[src/rtl/gpr_bus_sched.sv]
// gpr_bus_sched: bus scheduler for the tri-state general-purpose register file.
// Grants one-hot read enables on operand buses A/B and write/pass-through enables
// on bus C. A pending-write scoreboard stalls issue on RAW/WAW hazards.
// Optional build macro GPR_SCHED_FWD_EN: a source whose pending write lands on
// bus C in the issue cycle is forwarded (fwd_A/fwd_B) rather than stalled.
module gpr_bus_sched #(
  parameter int NREG = 32,
  parameter int IDXW = 5
) (
  input  logic            clk,
  input  logic            rst,
  input  logic            iss_valid,
  output logic            iss_ready,
  input  logic [IDXW-1:0] iss_rs1,
  input  logic [IDXW-1:0] iss_rs2,
  input  logic            iss_use_rs1,
  input  logic            iss_use_rs2,
  input  logic [IDXW-1:0] iss_rd,
  input  logic            iss_rd_we,
  output logic            op_valid,
  input  logic            op_ready,
  output logic [NREG-1:0] rd_A_en,
  output logic [NREG-1:0] rd_B_en,
  input  logic            wb_valid,
  input  logic [IDXW-1:0] wb_rd,
  input  logic            wb_thru,
  output logic [NREG-1:0] wt_en,
  output logic [NREG-1:0] through_C_en,
  output logic [NREG-1:0] pend,
  output logic            sb_err
`ifdef GPR_SCHED_FWD_EN
  ,
  output logic            fwd_A,
  output logic            fwd_B
`endif
);

  typedef enum logic {IDLE, OPND} state_t;

  localparam logic [IDXW:0] NREG_W = (IDXW+1)'(NREG);

  state_t          state, state_nxt;
  logic [IDXW-1:0] rs1_q, rs2_q;
  logic            use1_q, use2_q;
  logic            fwd1_q, fwd2_q;
  logic [NREG-1:0] pend_q;
  logic            err_q;

  logic            fwd_ok, fwd1_now, fwd2_now;
  logic            hazard, accept, err_set;
  logic [NREG-1:0] pend_set, pend_clr;

  // Indices at or beyond NREG shift out and yield an all-zero vector.
  function automatic logic [NREG-1:0] onehot(input logic [IDXW-1:0] idx);
    return {{(NREG-1){1'b0}}, 1'b1} << idx;
  endfunction

  function automatic logic in_range(input logic [IDXW-1:0] idx);
    return {1'b0, idx} < NREG_W;
  endfunction

  function automatic logic pend_hit(input logic [IDXW-1:0] idx);
    return |(pend_q & onehot(idx));
  endfunction

`ifdef GPR_SCHED_FWD_EN
  assign fwd_ok = wb_valid & wb_thru;
  assign fwd_A  = op_valid & fwd1_q;
  assign fwd_B  = op_valid & fwd2_q;
`else
  assign fwd_ok = 1'b0;
`endif

  // A pending source being written through bus C this cycle can be captured instead of read.
  assign fwd1_now = fwd_ok & iss_use_rs1 & pend_hit(iss_rs1) & (wb_rd == iss_rs1);
  assign fwd2_now = fwd_ok & iss_use_rs2 & pend_hit(iss_rs2) & (wb_rd == iss_rs2);

  // Hazards look at the scoreboard before this cycle's writeback clears it; bit 0 is never pending.
  assign hazard = (iss_use_rs1 & pend_hit(iss_rs1) & ~fwd1_now)
                | (iss_use_rs2 & pend_hit(iss_rs2) & ~fwd2_now)
                | (iss_rd_we   & pend_hit(iss_rd));

  assign iss_ready = ~hazard & ((state == IDLE) | op_ready);
  assign accept    = iss_valid & iss_ready;

  assign pend_set = (accept & iss_rd_we & (iss_rd != '0)) ? onehot(iss_rd) : '0;
  assign pend_clr = wb_valid ? onehot(wb_rd) : '0;

  assign err_set = (wb_valid & (wb_rd != '0) & ~pend_hit(wb_rd))
                 | (wb_valid & ~in_range(wb_rd))
                 | (iss_valid & ~(in_range(iss_rs1) & in_range(iss_rs2) & in_range(iss_rd)));

  // Operand enables are decoded from registered state only, so they change just after a clock edge.
  assign op_valid     = (state == OPND);
  assign rd_A_en      = (op_valid & use1_q & ~fwd1_q) ? onehot(rs1_q) : '0;
  assign rd_B_en      = (op_valid & use2_q & ~fwd2_q) ? onehot(rs2_q) : '0;
  assign wt_en        = wb_valid ? onehot(wb_rd) : '0;
  assign through_C_en = (wb_valid & wb_thru) ? onehot(wb_rd) : '0;
  assign pend         = pend_q;
  assign sb_err       = err_q;

  // State register for the operand-phase FSM.
  always_ff @(posedge clk) begin
    // NOTE: sequential state uses non-blocking assignments so every flop samples pre-edge values.
    if (rst) state <= IDLE;
    else     state <= state_nxt;
  end

  // Next-state: enter or stay in OPND on accept, drop back to IDLE once operands are consumed.
  always_comb begin
    // NOTE: the default comes first so no path leaves state_nxt unassigned and infers a latch.
    state_nxt = state;
    unique case (state)
      IDLE: if (accept) state_nxt = OPND;
      OPND: if (accept) state_nxt = OPND;
            else if (op_ready) state_nxt = IDLE;
      default: state_nxt = IDLE;
    endcase
  end

  // Capture the accepted instruction's source operands for the following operand phase.
  always_ff @(posedge clk) begin
    if (rst) begin
      rs1_q  <= '0;
      rs2_q  <= '0;
      use1_q <= 1'b0;
      use2_q <= 1'b0;
      fwd1_q <= 1'b0;
      fwd2_q <= 1'b0;
    end else if (accept) begin
      rs1_q  <= iss_rs1;
      rs2_q  <= iss_rs2;
      use1_q <= iss_use_rs1;
      use2_q <= iss_use_rs2;
      fwd1_q <= fwd1_now;
      fwd2_q <= fwd2_now;
    end
  end

  // Scoreboard and sticky error: a same-index set beats the writeback clear.
  always_ff @(posedge clk) begin
    if (rst) begin
      pend_q <= '0;
      err_q  <= 1'b0;
    end else begin
      pend_q <= (pend_q & ~pend_clr) | pend_set;
      err_q  <= err_q | err_set;
    end
  end

endmodule

[config.mk]
export PLATFORM = asap7
export DESIGN_NAME = gpr_bus_sched
export DESIGN_NICKNAME = d
export VERILOG_FILES = /design/src/rtl/gpr_bus_sched.sv
export SDC_FILE = /design/constraint.sdc
export NUM_CORES = 1
export LEC_CHECK = 0
export BUFFER_PORTS_ARGS = -buffer_cell BUFx2_ASAP7_75t_R
export CORE_MARGIN = 0.75
export CORE_UTILIZATION = 35
export CORNER = TC
export DETAILED_ROUTE_END_ITERATION = 8
export MAX_ROUTING_LAYER = M5
export PLACE_DENSITY = 0.68
export SYNTH_ARGS = -nofsm -noshare
export SYNTH_HDL_FRONTEND = slang
export SYNTH_SLANG_ARGS = --single-unit
[constraint.sdc]
# times in ps, capacitances in fF
create_clock -name clk -period 460 [get_ports clk]
set_input_delay 92 -clock clk [delete_from_list [all_inputs] [get_ports clk]]
set_output_delay 92 -clock clk [all_outputs]
set_load 10 [all_outputs]
==> results of run 1 <==
flip-flops by register name, indices dropped and copies added (netlist names):
name / count
use1_q: 1
op_valid: 1
rs1_q: 5
pend: 32
use2_q: 1
rs2_q: 5
sb_err: 1
worst max path at each step:
stage	to	slack, ps	depth (start not counted)
2_1_floorplan	iss_ready	8	11
3_3_place_gp	iss_ready	5	10
3_5_place_dp	iss_ready	4	10
4_1_cts	iss_ready	0.5	9
5_1_grt	iss_ready	3	8
6_report	iss_ready	8	8
per-stage QoR:
stage | instance area [sq um] | setup slack, ps | instances | power (mW) | util, %
floorplan | 69.9 | 8.04 | 698 | 0.212 | -
global placement | 85.4 | 4.78 | 974 | 0.228 | 43.2
detailed placement | 85.4 | 4.15 | 974 | 0.228 | 43.2
CTS | 86.3 | 0.480 | 983 | 0.289 | 43.6
global route | 86.9 | 3.12 | 989 | 0.298 | 43.9
finish | 86.9 | 7.78 | 989 | 0.290 | 43.9
cell families after synthesis:
family	count (synthesis)	synth area share [%]
AO/OA/AOI/OAI	120	18.0
AND/OR/NAND/NOR	377	49.7
flip-flops	46	19.2
buffers and inverters	155	13.0
where the power goes:
group | internal, mW | leakage [nW] | total, mW | switching, mW
sequential | 0.123 | 10.4 | 0.132 | 0.00842
clock | 0.0250 | 0.810 | 0.0657 | 0.0407
combinational | 0.0325 | 79.5 | 0.0926 | 0.0600
total | 0.181 | 90.8 | 0.290 | 0.109
cells in the mapped netlist:
| cell | instances | area share (%) |
|---|---|---|
| AND2x2 | 86 | 11 |
| AND3x1 | 66 | 8.3 |
| AND4x1 | 17 | 2.5 |
| AND5x1 | 7 | 1.2 |
| AO21x1 | 57 | 7.1 |
| AO221x1 | 2 | 0.42 |
| AO22x1 | 2 | 0.38 |
| AO32x1 | 15 | 2.5 |
| AO33x2 | 2 | 0.42 |
| AOI21x1 | 2 | 0.33 |
| BUFx12f | 1 | 0.38 |
| BUFx2 | 36 | 3.8 |
| BUFx3 | 6 | 0.75 |
| BUFx4f | 1 | 0.17 |
| BUFx6f | 6 | 1.3 |
| DFFHQNx1 | 46 | 19 |
| INVx1 | 101 | 6.3 |
| INVx2 | 3 | 0.25 |
| INVx4 | 1 | 0.13 |
| NAND2x1 | 24 | 3.0 |
| NOR2x1 | 39 | 4.9 |
| NOR3x1 | 1 | 0.23 |
| NOR3x2 | 3 | 1.3 |
| OA211x2 | 20 | 3.3 |
| OA21x2 | 10 | 1.5 |
| OA22x2 | 3 | 0.63 |
| OA33x2 | 5 | 1.0 |
| OAI21x1 | 1 | 0.17 |
| OAI22x1 | 1 | 0.21 |
| OR2x2 | 10 | 1.3 |
| OR3x1 | 87 | 11 |
| OR4x1 | 31 | 4.5 |
| OR5x1 | 6 | 1.0 |
repair_timing:
item | CTS | global route
endpoints found under the setup margin | 1 | 1
setup buffers | 1 | 6
endpoints found under the hold margin | 0 | 0
resized for setup | 3 | 4
cell type report:
type	count	area (sq um)	share of cell area (%)
clock buffer	7	0.656	0.755
clock inverter	1	0.0729	0.0839
inverter	105	4.71	5.42
multi-input combinational	497	47.3	54.5
sequential	46	13.5	15.5
tap	104	3.03	3.49
timing repair buffer	229	17.6	20.2
metal layers:
metal / routed length [microns] / global-route usage, %
M3: 1110 / 22.4
M6: 0 / -
M7: 0 / -
M4: 281 / 3.17
M2: 828 / 24.8
M5: 141 / 4.34
==> run metrics, run 1 <==
die area 244 sq um; maximum ir drop on the vdd rail 1.28 mV; Worst setup SP type flop; Area Overhead vs Synth 24.4%; mean post-synth cell area ~0.10 sq um; CP peak stage delay between 80 and 90 ps; GRT Util Overall between 10% and 20%; Slowest-stage cell, CP DFFHQNx1; leading cell types in the layout, fill and taps excluded BUFx2, INVx1, OR3x1, AND2x2, AND3x1; Hold Path Class reg -> reg; ANT cells 0; fraction of layout cells with a size suffix above 1 43.7%; die height between 15 and 20 microns; number of buffers on the longest clock path 2; DR vias around 7400; number of global-route vias before repair 6449; Max Slew Vio Count 0; family with the most delay on the worst path simple AND/OR/NAND/NOR gates; Nets 913; commonest non-fill, non-tap cell in the layout BUFx2; clock slew at reported path FFs 27 ps; period utilization a little over nine tenths; fill cell count around 1100; max_slew headroom a little under two thirds; register area share after synthesis approximately a fifth; chip width between 15 and 20 microns; CTS root buf BUFx4; antenna-violating nets left 0; Peak Freq approximately 2200 MHz; Mapped Area ~70 sq um; routability congestion estimate 0.713; Cell Chain, Critical Path OR5x1 > OA211x2 > AND5x1 > AO22x1 > OAI22x1 > OR3x1 > INVx2 > BUFx3; CTS H-tree lvls 2; Rows between 50 and 60; critical path type reg -> out; #FFs+latches synth between 40 and 50; setup TNS 0 ps; hold path endpoint sb_err; first-pass GRT wire length 3.46 mm; Hold Fails Final Rpt 0; hold path startpoint sb_err; worst skew pair latency 60 ps; Hold Crit Depth 1; CP bufs+invs 2; CTS Sinks 46; worst slew pin tran between 100 and 150 ps; reg2reg start pend[6]; Buffers on Ports about 190; DR iter-0 viols roughly 240; WL final 2.36 mm; warnings from Yosys 1; outcome finished clean; initial core utilization 35.3%; pin count of the biggest net entering global routing 33; unrepaired setup endpoints after global routing no; reg2reg end rs2_q[3]; Pleak about 91 nW; first-pass iteration count of the detailed router 4; worst-path maximum fanout 5; CP endpoint kind output port; post-DP HPWL 1.81 mm; CP Launch Point pend[6]; I/O Pins 192; Max-Cap Viols 0; CP Data Required Time roughly 370 ps; syn_nets between 700 and 800; hold buffers post-CTS 0; Vias/cell roughly 7.5; Clock Skew 5.13 ps; CTS tree built; Final Critical Period about 450 ps; post-DR wirelength/cell between 2 and 2.5 microns; residual DRC count 0; worst reg2reg path depth 9; grt ovf 0; Std-Cell Core Area approximately 200 sq um; Netlist cell types 33; total CTS buffers 5; R2R setup slack just under 70 ps; Power Density ~3300 mW/mm^2; gate count of the mapped netlist between 600 and 700; hold_ws 53.7 ps; count of final setup violators 0; CP Data Arrival Time ~360 ps
Power figures use the tool's default switching activity.
==> inputs of run 2 (changes only) <==
Settings changed: ABC_AREA set to 1, PLACE_DENSITY 0.68 to 0.66.
==> run 2 against run 1 <==
Compared with the run above:
- fmax grew 1.8%
- clock skew down 1.3 ps
- first-iteration DRC count down 19%
- count of clock-buffer cells in the layout grew 1
- clock power rose by 12%
- area after synthesis increased by 28%
- worst setup slack improved by 7.9 ps
- via count rose by 7.1%
- synthesized cell count up 12%
- flip-flop and latch count unchanged
- critical path type is now in -> out
- largest power group unchanged
==> run metrics, run 2 <==
outcome finished clean; Vias/cell 7.42 (-0.59%); gate count of the mapped netlist 781 (+12%); top post-synthesis cells by count NOR2x1, INVx1, AND5x1; register area share after synthesis 15.0% (-4.2 points); Power Density 3000 mW/mm^2 (-10%); fill cell count 1357 (+23%); warnings from Yosys 1 (unchanged); Netlist cell types 37 (+12%); Final Critical Period 444 ps (-7.90 ps); count of final setup violators 0 (unchanged); fraction of layout cells with a size suffix above 1 36.0% (-7.8 points); Gate power share 35.4% (+3.5 points); maximum ir drop on the vdd rail 1.42 mV (+11%); worst setup path endpoint iss_ready; Pleak 96.9 nW (+6.8%); ANT cells 0 (unchanged); #FFs+latches synth 46 (unchanged); Sw Pwr 0.132 mW (+21%); setup TNS 0 ps (unchanged); Clk pwr share 23.2% (+0.6 points); most frequent cell after synthesis NOR2x1; WL final 2.72 mm (+15%); mean post-synth cell area 0.115 sq um (+15%); I/O Pins 192 (unchanged); CP Data Arrival Time 352 ps (-8 ps); residual DRC count 0 (unchanged); predominant post-synthesis flop cell DFFHQNx1; Max Slew Vio Count 0 (unchanged); unrepaired setup endpoints after global routing no; max reg flops 32 (unchanged); Peak Freq 2250 MHz (+1.8%); critical path type in -> out; die height 17.5 microns (+12%); Worst setup SP type input pin; Nets 976 (+6.9%); GRT Util Overall 13.5% (-1.1 points); reg2reg start pend[19]; Mapped Area 89.5 sq um (+28%); max_slew headroom 52.3% (-11 points); Cell Chain, Critical Path BUFx2 > INVx2 > AND3x1 > NAND2x1 > NOR2x1 > NOR2x1 > NAND2x1 > NOR2x1 > AOI21x1 > NAND2x1 > NAND2x2 > NOR2x1 > BUFx3; reg2reg end pend[22]; DR vias 7915 (+7.1%); CTS tree built; period utilization 96.6% (-1.7 points); CTS H-tree lvls 2 (unchanged); worst-path maximum fanout 9 (+4); CTS root buf BUFx4; post-DR wirelength/cell 2.55 microns (+6.6%); worst reg2reg path depth 13 (+4); worst slew pin tran 153 ps (+35.9 ps); DR iter-0 viols 197 (-19%); R2R setup slack 78 ps (+9 ps); pin count of the biggest net entering global routing 42 (+27%); chip width 17.5 microns (+12%); Std-Cell Core Area 255 sq um (+29%); Slowest-stage cell, CP AND3x1; CTS Sinks 46 (unchanged); Flop pwr share 41.4% (-4.1 points); antenna-violating nets left 0 (unchanged); CP Launch Point iss_rs1[2]; number of buffers on the longest clock path 2 (unchanged); Area Overhead vs Synth 17.6%; Synth async-reset ratio 0% (unchanged); final worst slack 15.7 ps (+7.90 ps); area share of the largest cell type after synthesis 15.0% (-4.2 points); pre-CTS setup slack 6.71 ps (+2.55 ps); Buffers on Ports 191 (unchanged); Max-Cap Viols 0 (unchanged); die area 306 sq um (+25%); number of global-route vias before repair 7082 (+9.8%); top cells by area, synth DFFHQNx1, NOR2x1, AND5x1, NAND3x1, NAND3x2; sw frac 41.7% (+4.1 points); first-pass iteration count of the detailed router 4 (unchanged); hold_ws 55.3 ps (+1.56 ps); leading cell types in the layout, fill and taps excluded BUFx2, NOR2x1, INVx1, AND5x1, AND2x2; CP endpoint kind output port; dominant cell type by area after synthesis DFFHQNx1; hold buffers post-CTS 0 (unchanged); Clock Skew 3.81 ps (-1.32 ps); commonest non-fill, non-tap cell in the layout BUFx2; initial core utilization 35.1% (-0.15 points); most frequent CP cell NOR2x1; CP peak stage delay 36 ps (-44 ps); first-pass GRT wire length 3.99 mm (+15%); Rows 59 (+13%); total CTS buffers 5 (unchanged); routability congestion estimate 0.672 (-5.7%); Hold Path Class reg -> reg; worst skew pair latency 60 ps (about the same); grt ovf 0 (unchanged); CP Data Required Time 368 ps (about the same); post-DP HPWL 2.12 mm (+17%); clock slew at reported path FFs 28 ps (about the same); Cell Int Power 0.184 mW (+1.8%); Hold Fails Final Rpt 0 (unchanged); syn_nets 810 (+11%)
## run 2: cell types whose count changed after synthesis, sizes merged, moves of 28 or more
cell and change:
AOI21 +40, AND2 -28, NAND3 +60, AND5 +66
OR3 -79, NOR2 +73
## run 2: repair_timing
action	CTS	global route
setup endpoints to repair	0	1
resized for setup	0	1
setup buffers	0	1
## run 2: power by group through the flow
| stage | clock network [mW] | logic, mW | registers, mW |
|---|---|---|---|
| 2_1_floorplan | 0 | 0.102 | 0.132 |
| 3_3_place_gp | 0 | 0.110 | 0.136 |
| 3_5_place_dp | 0 | 0.111 | 0.136 |
| 4_1_cts | 0.0732 | 0.111 | 0.131 |
| 5_1_grt | 0.0759 | 0.116 | 0.131 |
| 6_report | 0.0734 | 0.112 | 0.131 |
## run 2: area by class of cell
type | count | area [sq um] | share of cell area (%)
multi-input cells | 576 | 65.1 | 61.9
clock buffers | 8 | 0.860 | 0.817
well taps | 118 | 3.44 | 3.27
inverters | 86 | 3.95 | 3.75
flip-flops and latches | 46 | 13.4 | 12.7
repair buffers | 232 | 18.5 | 17.5
## run 2: logic make-up after synthesis
| group | count (synthesis) | synth area share [%] |
|---|---|---|
| and+or+nand+nor | 475 | 60.3 |
| buffers and inverters | 159 | 12.2 |
| AOI/OAI and AO/OA | 101 | 12.5 |
| DFF | 46 | 15.0 |
## run 2: critical path: cells and delay by family
kind,cells,cell delay [ps]
AOI/OAI and AO/OA,1,14
buffers and inverters,3,79
and+or+nand+nor,9,161
## run 2: worst min path at each step
stage                 from      to  slack [ps]  depth (start not counted)
floorplan           sb_err  sb_err          52                          1
global placement    sb_err  sb_err          55                          1
detailed placement  sb_err  sb_err          56                          1
CTS                 sb_err  sb_err          55                          1
global route        sb_err  sb_err          59                          1
finish              sb_err  sb_err          55                          1
## run 2: through the flow
step | util (%) | instance area, sq um | power [mW] | instances
finish | 41.3 | 105 | 0.316 | 1066
global route | 41.3 | 105 | 0.323 | 1066
CTS | 41.3 | 105 | 0.315 | 1065
detailed placement | 41.0 | 104 | 0.247 | 1057
global placement | 41.0 | 104 | 0.246 | 1057
floorplan | - | 89.5 | 0.234 | 781
## run 2: metal layers
layer,track usage [%],up-vias,wire [microns]
M1,-,3074,-
M2,24.9,4174,1020
M3,20.7,572,1290
M4,2.70,95,330
M5,2.29,0,82
M6,-,0,0
M7,-,-,0
==> inputs of run 3 (changes only) <==
==> constraint.sdc (replaced) <==
# times in ps, capacitances in fF
create_clock -name clk -period 460 [get_ports clk]
set_input_delay 138 -clock clk [delete_from_list [all_inputs] [get_ports clk]]
set_output_delay 138 -clock clk [all_outputs]
set_load 10 [all_outputs]
==> run 3 against run 2 <==
Compared with the run above:
- the flow now finishes with violations (setup timing)
- combinational power rose by 29%
- power rose by 16%
- core utilization rose by 5.9 points
- count of clock-buffer cells in the layout did not move
- largest power group is now combinational logic
==> run metrics, run 3 (synthesis results as in run 2) <==
pin count of the biggest net entering global routing 32 (-24%); ANT cells 0 (unchanged); Hold Fails Final Rpt 0 (unchanged); worst-path maximum fanout 4 (-5); DR vias 8352 (+5.5%); Buffers on Ports 191 (unchanged); CP Launch Point iss_rs2[0]; Rows 59 (unchanged); chip width 17.5 microns (unchanged); CP Data Arrival Time 368 ps (+16 ps); total CTS buffers 5 (unchanged); Clock Skew 4.77 ps (+0.967 ps); CP peak stage delay 33 ps (-4 ps); post-DP HPWL 2.23 mm (+5.5%); critical path type in -> out; setup TNS -46.4 ps (-46.4 ps); Cell Chain, Critical Path BUFx2 > INVx2 > AND3x4 > NAND2x2 > NOR2x1 > NOR2x1 > NAND2x1 > NOR2x1 > AOI21x1 > NAND2x1 > NAND2x2 > NOR2x2 > BUFx6f; Final Critical Period 506 ps (+62.1 ps); initial core utilization 35.1% (unchanged); worst slew pin tran 188 ps (+35.2 ps); Nets 1080 (+11%); hold path startpoint sb_err; die height 17.5 microns (unchanged); max reg flops 32 (unchanged); number of global-route vias before repair 7586 (+7.1%); I/O Pins 192 (unchanged); Max-Cap Viols 0 (unchanged); period utilization 110% (+13 points); Hold Path Class reg -> reg; Pleak 122 nW (+26%); first-pass GRT wire length 4.15 mm (+4.0%); failing checks setup timing; Worst setup SP type input pin; antenna-violating nets left 0 (unchanged); hold buffers post-CTS 0 (unchanged); CTS tree built; Power Density 3060 mW/mm^2 (+1.9%); post-DR wirelength/cell 2.40 microns (-5.7%); fraction of layout cells with a size suffix above 1 45.5% (+9.6 points); Tot Pwr 0.368 mW (+16%); CP Data Required Time 322 ps (-46 ps); worst skew pair latency 61 ps (about the same); commonest non-fill, non-tap cell in the layout BUFx2; Slowest-stage cell, CP AND3x4; grt ovf 0 (unchanged); GRT Util Overall 14.1% (+0.56 points); count of final setup violators 1 (+1); die area 306 sq um (unchanged); CTS H-tree lvls 2 (unchanged); CTS root buf BUFx4; WL final 2.81 mm (+3.5%); Area Overhead vs Synth 34.5%; pre-CTS setup slack -95.6 ps (-102 ps); most frequent CP cell NOR2x1; Vias/cell 7.14 (-3.9%); Peak Freq 1970 MHz (-12%); maximum ir drop on the vdd rail 1.57 mV (+10%); Std-Cell Core Area 255 sq um (unchanged); clock slew at reported path FFs 28 ps (about the same); final worst slack -46.4 ps (-62.1 ps); hold_ws 54.2 ps (-1.06 ps); routability congestion estimate 0.663 (-1.4%); Max Slew Vio Count 0 (unchanged); first-pass iteration count of the detailed router 4 (unchanged); CTS Sinks 46 (unchanged); residual DRC count 0 (unchanged); max_slew headroom 41.3% (-11 points); unrepaired setup endpoints after global routing yes; reg2reg start pend[11]; DR iter-0 viols 189 (-4.1%); outcome complete, but fails checks; number of buffers on the longest clock path 2 (unchanged); leading cell types in the layout, fill and taps excluded BUFx2, BUFx3, NOR2x1, AND5x1, INVx1; CP endpoint kind output port
-- run 3: cell types whose count changed in the layout (fill, tap and decap cells not counted), moves of 8 or more --
cell / delta
BUFx3: +111
BUFx2: -39
BUFx6f: +22
AND3x1: -10
INVx1: -9
AND3x4: +8
-- run 3: repair_timing --
item | in CTS | in global routing
setup buffers | 4 | 5
cloned | 4 | 0
hold endpoints to repair | 0 | 0
pin swaps | 22 | 18
endpoints found under the setup margin | 19 | 38
resized for setup | 65 | 43
-- run 3: worst max-delay path, delay by kind of cell --
family                 cells  cell delay, ps
and+or+nand+nor            9             146
buffers and inverters      3              65
AOI/OAI and AO/OA          1              14
-- run 3: metrics by stage --
step,cell area [sq um],util (%),cells
5_1_grt,120,47.3,1170
3_3_place_gp,114,44.7,1149
4_1_cts,118,46.5,1165
2_1_floorplan,91.1,-,781
6_report,120,47.3,1170
3_5_place_dp,114,44.7,1149
-- run 3: path summary, 6_finish.rpt --
check | end | slack (ps) | cells past startpoint
min reg2reg | sb_err | 54 | 1
max | iss_ready | -46 | 13
max reg2reg | rs1_q[1] | 85 | 13
min | sb_err | 54 | 1
-- run 3: cell type report --
| cell class | count | area [sq um] |
|---|---|---|
| fill | 1396 | 134 |
| timing repair inverter | 1 | 0.0875 |
| sequential | 46 | 13.4 |
| inverter | 86 | 4.20 |
| timing repair buffer | 335 | 30.1 |
| tap | 118 | 3.44 |
| multi-input combinational | 576 | 67.8 |
| clock buffer | 8 | 1.27 |
-- run 3: per-layer routing --
| layer | up-vias | track usage, % | wire [microns] |
|---|---|---|---|
| M1 | 3269 | - | - |
| M2 | 4395 | 25.5 | 1010 |
| M3 | 610 | 22.0 | 1370 |
| M4 | 78 | 2.78 | 354 |
| M5 | 0 | 2.21 | 72 |
| M6 | 0 | - | 0 |
| M7 | - | - | 0 |
-- run 3: power breakdown --
group,leakage [nW],switching [mW],total [mW],internal (mW)
clock,1.76,0.0440,0.0984,0.0544
sequential,10.2,0.00204,0.125,0.123
combinational,110,0.0957,0.145,0.0493
total,122,0.142,0.368,0.226
